## src/rtl/bcd_accum_ctrl_pkg.sv

```systemverilog
// Shared types and constants for the BCD-to-binary accumulator controller.
package bcd_accum_ctrl_pkg;

  typedef enum logic [2:0] {
    IDLE,
    WAIT_DIGIT,
    MUL,
    ADD,
    DONE
  } state_e;

  localparam int W_DEFAULT = 13;
  localparam int BCD_MAX   = 9;

  // Largest accumulator value whose x10 product still fits in w bits.
  function automatic int mul_limit(input int w);
    return ((1 << w) - 1) / 10;
  endfunction

  localparam int MUL_LIMIT = mul_limit(W_DEFAULT);

endpackage

```

## src/rtl/bcd_accum_ctrl_x10.sv

```systemverilog
// Combinational multiply-by-ten datapath: (x << 3) + (x << 1), truncated to W bits.
module bcd_accum_ctrl_x10
  import bcd_accum_ctrl_pkg::*;
#(
  parameter int W = W_DEFAULT
) (
  input  logic [W-1:0] i_x,
  output logic [W-1:0] o_y
);

  assign o_y = (i_x << 3) + (i_x << 1);

endmodule

```

## src/rtl/bcd_accum_ctrl.sv

```systemverilog
// Serial BCD-to-binary converter: accepts NUM_DIGITS digits MSD first and
// accumulates acc*10+digit, flagging overflow and invalid digits.
module bcd_accum_ctrl
  import bcd_accum_ctrl_pkg::*;
#(
  parameter int NUM_DIGITS = 4,
  parameter int W          = W_DEFAULT
) (
  input  logic         clk,
  input  logic         rst,
  input  logic         start,
  input  logic [3:0]   digit_in,
  input  logic         digit_valid,
  output logic         digit_ready,
  output logic [W-1:0] value,
  output logic         busy,
  output logic         done,
  output logic         overflow,
  output logic         bad_digit
);

  localparam logic [W-1:0] LIMIT      = W'(mul_limit(W));
  localparam logic [2:0]   LAST_COUNT = 3'(NUM_DIGITS);

  state_e       r_state;
  state_e       w_next;
  logic [W-1:0] r_acc;
  logic [W-1:0] r_prod;
  logic [3:0]   r_digit;
  logic [2:0]   r_count;
  logic         r_ovf;
  logic         r_bad;
  logic [W-1:0] w_prod;
  logic [W:0]   w_sum;
  logic [2:0]   w_count_inc;
  logic         w_take;
  logic         w_digit_bad;

  bcd_accum_ctrl_x10 #(.W(W)) u_x10 (
    .i_x (r_acc),
    .o_y (w_prod)
  );

  assign w_take      = (r_state == WAIT_DIGIT) && digit_valid;
  assign w_digit_bad = digit_in > 4'(BCD_MAX);
  assign w_sum       = {1'b0, r_prod} + (W+1)'(r_digit);
  assign w_count_inc = r_count + 3'd1;

  // NOTE: sequential state uses non-blocking assignments so every register
  // samples pre-edge values regardless of process ordering.
  always_ff @(posedge clk) begin
    if (rst) r_state <= IDLE;
    else     r_state <= w_next;
  end

  // NOTE: the default assignment before the case keeps this combinational
  // block from inferring a latch on any unlisted path.
  always_comb begin
    w_next = r_state;
    unique case (r_state)
      IDLE:       if (start) w_next = WAIT_DIGIT;
      WAIT_DIGIT: if (w_take) w_next = w_digit_bad ? DONE : MUL;
      MUL:        w_next = ADD;
      ADD:        w_next = (w_count_inc == LAST_COUNT) ? DONE : WAIT_DIGIT;
      DONE:       w_next = IDLE;
      default:    w_next = IDLE;
    endcase
  end

  always_comb begin
    digit_ready = 1'b0;
    busy        = 1'b1;
    done        = 1'b0;
    unique case (r_state)
      IDLE:       busy        = 1'b0;
      WAIT_DIGIT: digit_ready = 1'b1;
      DONE:       done        = 1'b1;
      default:    ;
    endcase
  end

  // NOTE: datapath registers are reset as well, so value and both flags
  // read zero immediately after rst rather than holding stale results.
  always_ff @(posedge clk) begin
    if (rst) begin
      r_acc   <= '0;
      r_prod  <= '0;
      r_digit <= '0;
      r_count <= '0;
      r_ovf   <= 1'b0;
      r_bad   <= 1'b0;
    end else begin
      unique case (r_state)
        IDLE: begin
          if (start) begin
            r_acc   <= '0;
            r_count <= '0;
            r_ovf   <= 1'b0;
            r_bad   <= 1'b0;
          end
        end
        WAIT_DIGIT: begin
          if (w_take) begin
            if (w_digit_bad) r_bad   <= 1'b1;
            else             r_digit <= digit_in;
          end
        end
        MUL: begin
          r_prod <= w_prod;
          if (r_acc > LIMIT) r_ovf <= 1'b1;
        end
        ADD: begin
          r_acc   <= w_sum[W-1:0];
          r_count <= w_count_inc;
          if (w_sum[W]) r_ovf <= 1'b1;
        end
        default: ;
      endcase
    end
  end

  assign value     = r_acc;
  assign overflow  = r_ovf;
  assign bad_digit = r_bad;

endmodule

```

## config.mk

```make
export PLATFORM = ihp-sg13g2
export DESIGN_NAME = bcd_accum_ctrl
export DESIGN_NICKNAME = d
export VERILOG_FILES = /design/src/rtl/bcd_accum_ctrl_pkg.sv /design/src/rtl/bcd_accum_ctrl_x10.sv /design/src/rtl/bcd_accum_ctrl.sv
export SDC_FILE = /design/constraint.sdc
export NUM_CORES = 1
export LEC_CHECK = 0
export BUFFER_PORTS_ARGS = -buffer_cell sg13g2_buf_2
export CAP_MARGIN = 20
export CORE_MARGIN = 22
export CORE_UTILIZATION = 30
export DETAILED_ROUTE_END_ITERATION = 8
export HOLD_SLACK_MARGIN = 0.06
export SLEW_MARGIN = 20
export SYNTH_ARGS = -nofsm -noshare
export SYNTH_HDL_FRONTEND = slang
export SYNTH_SLANG_ARGS = --single-unit
export TNS_END_PERCENT = 10
```

## constraint.sdc

```tcl
create_clock -name clk -period 1.69 [get_ports clk]
set_clock_uncertainty 0.1 [all_clocks]
set_input_delay 0.2535 -clock clk [delete_from_list [all_inputs] [get_ports clk]]
set_output_delay 0.2535 -clock clk [all_outputs]
set_load 0.03 [all_outputs]
```

==> run summary, run 1 <==
GRT Overall Usage: 0.0426
CP arrival: 1.48 ns
CTS clk-pin slew, worst paths: 0.05 ns
crit end category: register
Req. time, crit path: 1.71 ns
minimum clock period: 1.46 ns
reg-to-reg startpoint: value[0]
fin crit share: 0.866
DRC violations left: 0
I/O pin cnt: 26
cts bufs inserted: 9
hold_ws: 0.174 ns
first-pass GRT wire length: 13.7 mm
worst setup path start: value[0]
Seq/Total Area, Yosys: 0.404
most frequent cells in the layout: dfrbpq_1, tiehi, nand2_1, nor2_1, buf_1
ratio of cells with drive above 1 in the final layout: 0.0939
Max-cap violations: 0
final-report hold violation count: 0
Die X: 166 um
Bufs on Longest Clock Path: 2
Pwr Density: 338 mW/mm^2
post-CTS resize count: 0
Min-Delay Path Class: in -> reg
die height: 166 um
hold_buf cts: 0
WL Metal4: 265 um
routed wl Metal3: 3.61 mm
HPWL Detailed: 6.68 mm
Avg Cell Area, Syn: 14.3 sq um
die area: 0.0277 sq mm
cell count after synthesis: 313
Site Rows: 32
TritonCTS clock tree: built
CP Class: reg -> reg
total power: 1720 uW
tap cells: 0
number of antenna violations at the first check in global routing: 0
clk sinks: 37
initial core utilization: 0.304
RSZ-0062 raised after global routing: no
CP max FO: 8
drt initial violations: 91
core box area: 0.0147 sq mm
pin count of the biggest net entering global routing: 9
Max IR drop VDD: 3.56 mV
ys flop type: dfrbpq_1
port bufs: 25
run status: finished clean
WL per Instance: 21.4 um
max-fanout violation count: 0
vias in the first global route: 2249
vias: 2228
fin nets: 401
YS warnings: 1
final setup vio count: 0
Worst setup SP type: register
DR vias/cell: 5.65
reg-to-reg endpoint: r_prod[12]
fin. max-slew vios: 0
grt total ovfl: 0
CP endpoint: r_prod[12]
Placed Area: 0.00494 sq mm
Root Buffer: buf_4
slew margin rel.: 0.907
synth-to-layout area growth: 13.4%
worst r2r path cells: 7
internal reg-to-reg setup slack: 0.23 ns
GPL Wtd Cong: 0.502
Yosys reg bits: 37
Antenna Cells: 0
LEAKAGE: 0.611 uW
wl on Metal2: 4.55 mm
FMAX: 683 MHz
final setup TNS: 0 ns
Initial DRT Pass Iterations: 4
Netlist cell types: 26
Worst-Skew Late Latency: 0.23 ns
antenna-violating nets left: 0
post-CTS setup buffers: 0
cell area after layout: 0.00509 sq mm
H-tree depth: 3
Worst-Margin Slew: 0.234 ns
final WL: 8.42 mm
Cell Area, Synth: 0.00449 sq mm
[worst min path at each step]
stage	slack (ns)	cells past startpoint	start	to
after floorplan	0.18	2	r_count[2]	r_count[2]
after global placement	0.20	2	r_count[2]	r_count[2]
after detailed placement	0.20	2	r_count[2]	r_count[2]
after CTS	0.16	4	digit_valid	r_state[0]
after global routing	0.15	3	digit_in[0]	r_digit[0]
final	0.17	4	digit_valid	r_state[0]
[logic make-up after synthesis]
| logic type | synth area share |
|---|---|
| and+or+nand+nor | 0.264 |
| DFF | 0.404 |
| muxes | 0.0243 |
| other | 0.00162 |
| buffers and inverters | 0.0760 |
| xor gates and xnor gates | 0.0776 |
| AOI/OAI and AO/OA | 0.152 |
[synth_stat cells (all sizes together), types with 7 or more instances]
cell | count | share of area
xnor2 | 17 | 0.055
nand2 | 33 | 0.053
and2 | 11 | 0.022
o21ai | 28 | 0.057
inv | 13 | 0.016
nor3 | 24 | 0.049
a22oi | 12 | 0.029
dfrbpq | 37 | 0.40
nor2 | 32 | 0.052
xor2 | 7 | 0.023
nand3 | 12 | 0.024
a21oi | 21 | 0.042
buf | 24 | 0.060
[metal layers]
metal | track usage | part of all wire | up-vias
Metal1 | - | - | 1221
Metal2 | 0.108 | 0.54 | 958
Metal3 | 0.0676 | 0.43 | 49
Metal4 | 0 | 0.031 | 0
Metal5 | 0 | 0 | -
[metrics by stage]
stage                     utilization  cells  setup WS, ns
final                           0.345    394         0.226
after global routing            0.345    394         0.126
after CTS                       0.345    394         0.252
after global placement          0.335    382         0.286
after floorplan                     -    349         0.182
after detailed placement        0.335    382         0.264
[where the power goes]
group | switching (uW) | internal, uW
registers | 8.73 | 1200
logic | 67.6 | 34.3
clock network | 210 | 200
[cell type report]
cell class	count	area, sq um
Clock buffer	9	131
Clock inverter	3	16.3
Fill cell	1011	9660
Inverter	13	70.8
Multi-Input combinational cell	238	2330
Sequential cell	37	1810
Tie cell	37	269
Timing Repair Buffer	57	464
[registers in the layout, summed over array words and instances, names as in the netlist]
signal	count
r_digit	4
value	13
overflow	1
bad_digit	1
r_prod	12
r_state	3
r_count	3
[worst max-delay path: stages, from the launching register on]
cell      delay, ns
dfrbpq_1       0.26
o21ai_1        0.13
a221oi_1       0.21
buf_1          0.19
nor4_1         0.09
nor4_1         0.16
mux2_1         0.13
nand3b_1       0.07
(Power assumes the default switching activity.)
==> run 2, diff against run 1 <==
--- a/config.mk
+++ b/config.mk
@@ -5,12 +5,13 @@
 export SDC_FILE = /design/constraint.sdc
 export NUM_CORES = 1
 export LEC_CHECK = 0
-export BUFFER_PORTS_ARGS = -buffer_cell sg13g2_buf_2
 export CAP_MARGIN = 20
 export CORE_MARGIN = 22
 export CORE_UTILIZATION = 30
 export DETAILED_ROUTE_END_ITERATION = 8
+export DONT_BUFFER_PORTS = 1
 export HOLD_SLACK_MARGIN = 0.06
+export PLACE_DENSITY = 0.52
 export SLEW_MARGIN = 20
 export SYNTH_ARGS = -nofsm -noshare
 export SYNTH_HDL_FRONTEND = slang
==> run summary, run 2 (synthesis results as in run 1) <==
run status: finished clean
GPL Wtd Cong: 0.488 (-2.8%)
fin nets: 377 (-6.0%)
core box area: 0.0147 sq mm (unchanged)
tap cells: 0 (unchanged)
RSZ-0062 raised after global routing: no
CP max FO: 8 (unchanged)
Antenna Cells: 0 (unchanged)
fin crit share: 0.877 (+0.0109)
worst setup margin: 0.208 ns (-0.0185 ns)
routed wl Metal3: 3.95 mm (+9.4%)
Root Buffer: buf_4
final setup TNS: 0 ns (unchanged)
DRC violations left: 0 (unchanged)
Largest register FFs: 13 (unchanged)
Max IR drop VDD: 5.70 mV (+60%)
Worst-Skew Late Latency: 0.23 ns (about the same)
fin. max-slew vios: 0 (unchanged)
die area: 0.0277 sq mm (unchanged)
pin count of the biggest net entering global routing: 24 (+15)
minimum clock period: 1.48 ns (+0.0185 ns)
post-CTS setup buffers: 0 (unchanged)
number of antenna violations at the first check in global routing: 0 (unchanged)
ratio of cells with drive above 1 in the final layout: 0.0324 (-0.0615)
clk sinks: 37 (unchanged)
Site Rows: 32 (unchanged)
TritonCTS clock tree: built
die height: 166 um (unchanged)
cts bufs inserted: 9 (unchanged)
LEAKAGE: 0.618 uW (+1.1%)
WL per Instance: 24.0 um (+12%)
vias: 2178 (-2.2%)
pre-CTS WS: 0.182 ns (-0.0814 ns)
Worst setup SP type: register
Bufs on Longest Clock Path: 2 (unchanged)
worst setup path start: value[4]
FMAX: 675 MHz (-1.2%)
CP arrival: 1.49 ns (about the same)
CP Class: reg -> reg
Placed Area: 0.00469 sq mm (-5.1%)
initial core utilization: 0.304 (unchanged)
wl on Metal2: 4.87 mm (+7.1%)
DR vias/cell: 5.89 (+4.1%)
Worst-Margin Slew: 0.457 ns (+0.223 ns)
drt initial violations: 95 (+4.4%)
final WL: 8.87 mm (+5.3%)
antenna-violating nets left: 0 (unchanged)
final-report hold violation count: 0 (unchanged)
Initial DRT Pass Iterations: 4 (unchanged)
Pwr Density: 352 mW/mm^2 (+4.0%)
max-fanout violation count: 0 (unchanged)
most frequent cells in the layout: dfrbpq_1, tiehi, nand2_1, nor2_1, buf_1
WL Metal4: 56 um (-79%)
Req. time, crit path: 1.69 ns (-0.02 ns)
hold_ws: 0.101 ns (-0.0731 ns)
slew margin rel.: 0.818 (-0.0890)
final setup vio count: 0 (unchanged)
Max-cap violations: 0 (unchanged)
H-tree depth: 3 (unchanged)
reg-to-reg startpoint: value[4]
port bufs: 0 (-100%)
CTS clk-pin slew, worst paths: 0.05 ns (about the same)
GRT Overall Usage: 0.0440 (+0.00134)
I/O pin cnt: 26 (unchanged)
HPWL Detailed: 6.68 mm (about the same)
hold wc startpoint: digit_valid
crit end category: register
Min-Delay Path Class: in -> reg
grt total ovfl: 0 (unchanged)
Die X: 166 um (unchanged)
first-pass GRT wire length: 13.9 mm (+1.8%)
vias in the first global route: 2230 (-0.84%)
synth-to-layout area growth: 8.73%
cell area after layout: 0.00488 sq mm (-4.1%)
-- run 2: worst paths after layout --
path,endpoint,slack [ns],depth (start not counted)
worst max-delay path,r_prod[12],0.21,8
worst min-delay path,r_state[0],0.10,3
worst min register to register,r_count[2],0.21,2
worst max register to register,r_prod[12],0.21,8
-- run 2: timing repair --
| action | CTS | global route |
|---|---|---|
| gates resized for setup | 0 | 1 |
| hold buffers | 1 | 0 |
| endpoints found under the setup margin | 0 | 1 |
| hold endpoints to repair | 23 | 0 |
-- run 2: final cells by class --
| type | instances | area (sq um) |
|---|---|---|
| clock buffer | 9 | 131 |
| multi-input combinational | 238 | 2330 |
| clock inverter | 3 | 16.3 |
| inverter | 13 | 70.8 |
| timing repair buffer | 33 | 254 |
| fill | 1028 | 9870 |
| tie | 37 | 269 |
| sequential | 37 | 1810 |
-- run 2: critical path, cell delays in order (launching register included) --
cell and delay, ns:
dfrbpq_1 0.22, buf_1 0.15, o21ai_1 0.09, a221oi_1 0.19, buf_2 0.18, nor4_1 0.08
nor4_1 0.16, mux2_1 0.13, nand3b_1 0.07
-- run 2: where the power goes --
part | internal, uW | total (uW) | switching (uW)
Combinational | 27.3 | 88.7 | 61.3
Clock | 201 | 416 | 215
Sequential | 1200 | 1210 | 12.6
-- run 2: metal layers --
layer   global-route usage  part of all wire  vias up
Metal1                   -                 -     1174
Metal2               0.111              0.55      981
Metal3              0.0699              0.44       23
Metal4                   0            0.0063        0
Metal5                   0                 0        -
-- run 2: metrics by stage --
step | power (uW) | utilization | instances
after floorplan | 1290 | - | 349
after global placement | 1310 | 0.318 | 354
after detailed placement | 1310 | 0.318 | 354
after CTS | 1730 | 0.329 | 367
after global routing | 1780 | 0.331 | 370
final | 1720 | 0.331 | 370
==> run 3, diff against run 2 <==
--- a/config.mk
+++ b/config.mk
@@ -6,12 +6,15 @@
 export NUM_CORES = 1
 export LEC_CHECK = 0
 export CAP_MARGIN = 20
+export CELL_PAD_IN_SITES_DETAIL_PLACEMENT = 0
+export CELL_PAD_IN_SITES_GLOBAL_PLACEMENT = 1
 export CORE_MARGIN = 22
-export CORE_UTILIZATION = 30
+export CORE_UTILIZATION = 50
 export DETAILED_ROUTE_END_ITERATION = 8
 export DONT_BUFFER_PORTS = 1
 export HOLD_SLACK_MARGIN = 0.06
-export PLACE_DENSITY = 0.52
+export PLACE_DENSITY = 0.9
+export SETUP_SLACK_MARGIN = 0.3
 export SLEW_MARGIN = 20
 export SYNTH_ARGS = -nofsm -noshare
 export SYNTH_HDL_FRONTEND = slang
==> run summary, run 3 (synthesis results as in run 1) <==
run status: finished clean
LEAKAGE: 0.240 uW (-61%)
slowest CP cell: dfrbpq_2
Root Buffer: buf_4
most frequent cells in the layout: tiehi, dfrbpq_1, nand2_1, nor2_1, o21ai_1
final WL: 8.39 mm (-5.4%)
vias: 2226 (+2.2%)
CTS clk-pin slew, worst paths: 0.04 ns (about the same)
footprint of the multi-input gates: 0.00236 sq mm (+1.3%)
TritonCTS clock tree: built
DRC violations left: 0 (unchanged)
port bufs: 0 (unchanged)
final setup vio count: 0 (unchanged)
first-pass GRT wire length: 13.6 mm (-2.3%)
grt total ovfl: 0 (unchanged)
Max IR drop VDD: 4.95 mV (-13%)
FMAX: 731 MHz (+8.3%)
Req. time, crit path: 1.70 ns (about the same)
fill count: 498 (-52%)
register area: 0.00182 sq mm (+0.30%)
fin nets: 379 (+0.53%)
tap cells: 0 (unchanged)
Die X: 139 um (-17%)
fin. max-slew vios: 0 (unchanged)
Worst-Skew Late Latency: 0.23 ns (about the same)
commonest non-fill, non-tap cell in the layout: tiehi
WL per Instance: 22.6 um (-5.9%)
critical path's top delay family: compound AO/OA/AOI/OAI gates
H-tree depth: 3 (unchanged)
fin crit share: 0.809 (-0.0676)
vias in the first global route: 2235 (+0.22%)
minimum clock period: 1.37 ns (-0.114 ns)
pin count of the biggest net entering global routing: 24 (unchanged)
Min-Delay Path Class: in -> reg
HPWL Detailed: 6.41 mm (-4.1%)
I/O pin cnt: 26 (unchanged)
Largest register FFs: 13 (unchanged)
final-report hold violation count: 0 (unchanged)
Pwr Density: 345 mW/mm^2 (-2.0%)
slew margin rel.: 0.829 (+0.0110)
clk sinks: 37 (unchanged)
antenna-violating nets left: 0 (unchanged)
Site Rows: 24 (-25%)
CP arrival: 1.38 ns (-0.11 ns)
number of antenna violations at the first check in global routing: 0 (unchanged)
core box area: 0.00858 sq mm (-42%)
drt initial violations: 96 (+1.1%)
GRT Overall Usage: 0.0624 (+0.0184)
cts bufs inserted: 9 (unchanged)
CP bufs+invs: 1 (-1)
crit end category: register
ratio of cells with drive above 1 in the final layout: 0.0672 (+0.0348)
CP max FO: 7 (-1)
Crit path largest cell delay: 0.21 ns (about the same)
Max-cap violations: 0 (unchanged)
Bufs on Longest Clock Path: 2 (unchanged)
initial core utilization: 0.523 (+0.219)
GPL Wtd Cong: 0.499 (+2.3%)
total power: 1710 uW (-0.35%)
max-fanout violation count: 0 (unchanged)
synth-to-layout area growth: 10.5%
RSZ-0062 raised after global routing: yes
DR vias/cell: 5.98 (+1.7%)
die height: 139 um (-17%)
Worst-Margin Slew: 0.430 ns (-0.0276 ns)
Initial DRT Pass Iterations: 4 (unchanged)
Worst setup SP type: register
placed cell count: 351 (-0.85%)
fin cells: 372 (+0.54%)
Antenna Cells: 0 (unchanged)
CP Class: reg -> reg
final setup TNS: 0 ns (unchanged)
die area: 0.0193 sq mm (-30%)
CP cell instances: o21ai_1 -> a221oi_1 -> buf_2 -> a221oi_1 -> mux2_1 -> mux2_1 -> nand3b_1
[run 3: changes by cell type in the layout (fill, tap and decap cells not counted), sizes merged]
cell	delta
buf	+2
[run 3: through the flow]
| stage | cell area [sq um] | utilization | hold slack, ns | setup WS [ns] |
|---|---|---|---|---|
| after global placement | 4700 | 0.547 | 0.191 | 0.194 |
| after floorplan | 4760 | - | 0.175 | 0.249 |
| after detailed placement | 4700 | 0.547 | 0.203 | 0.172 |
| after global routing | 4960 | 0.578 | 0.106 | 0.209 |
| final | 4960 | 0.578 | 0.123 | 0.322 |
| after CTS | 4880 | 0.569 | 0.104 | 0.272 |
[run 3: where the power goes]
part | internal, uW | switching (uW)
Sequential | 1200 | 12.0
Combinational | 28.0 | 62.0
Clock | 200 | 208
[run 3: worst paths after layout]
path | slack (ns) | cells past startpoint | to | startpoint
hold reg to reg | 0.22 | 2 | r_count[2] | r_count[2]
setup / recovery | 0.32 | 7 | r_prod[12] | value[4]
setup reg to reg | 0.32 | 7 | r_prod[12] | value[4]
hold / removal | 0.12 | 3 | r_prod[12] | rst
[run 3: area by class of cell]
type / count / share of cell area
multi-input combinational: 238 / 0.475
sequential: 37 / 0.366
timing repair buffer: 35 / 0.0603
tie: 37 / 0.0541
clock buffer: 9 / 0.0263
inverter: 13 / 0.0143
clock inverter: 3 / 0.00329
[run 3: layer usage]
metal | up-vias | wire (um) | GRT usage
Metal1 | 1176 | - | -
Metal2 | 998 | 4650 | 0.166
Metal3 | 52 | 3470 | 0.0925
Metal4 | 0 | 279 | 0
Metal5 | - | 0 | 0
[run 3: what timing repair did]
item,4_1_cts,5_1_grt
setup buffers,2,2
pin swaps,2,2
setup endpoints to repair,9,12
hold buffers,1,0
gates resized for setup,2,9
endpoints found under the hold margin,23,0
[run 3: tightest hold or removal path, stage by stage]
cell      delay, ns
nor3_1         0.04
o21ai_1        0.04
nand3b_1       0.07
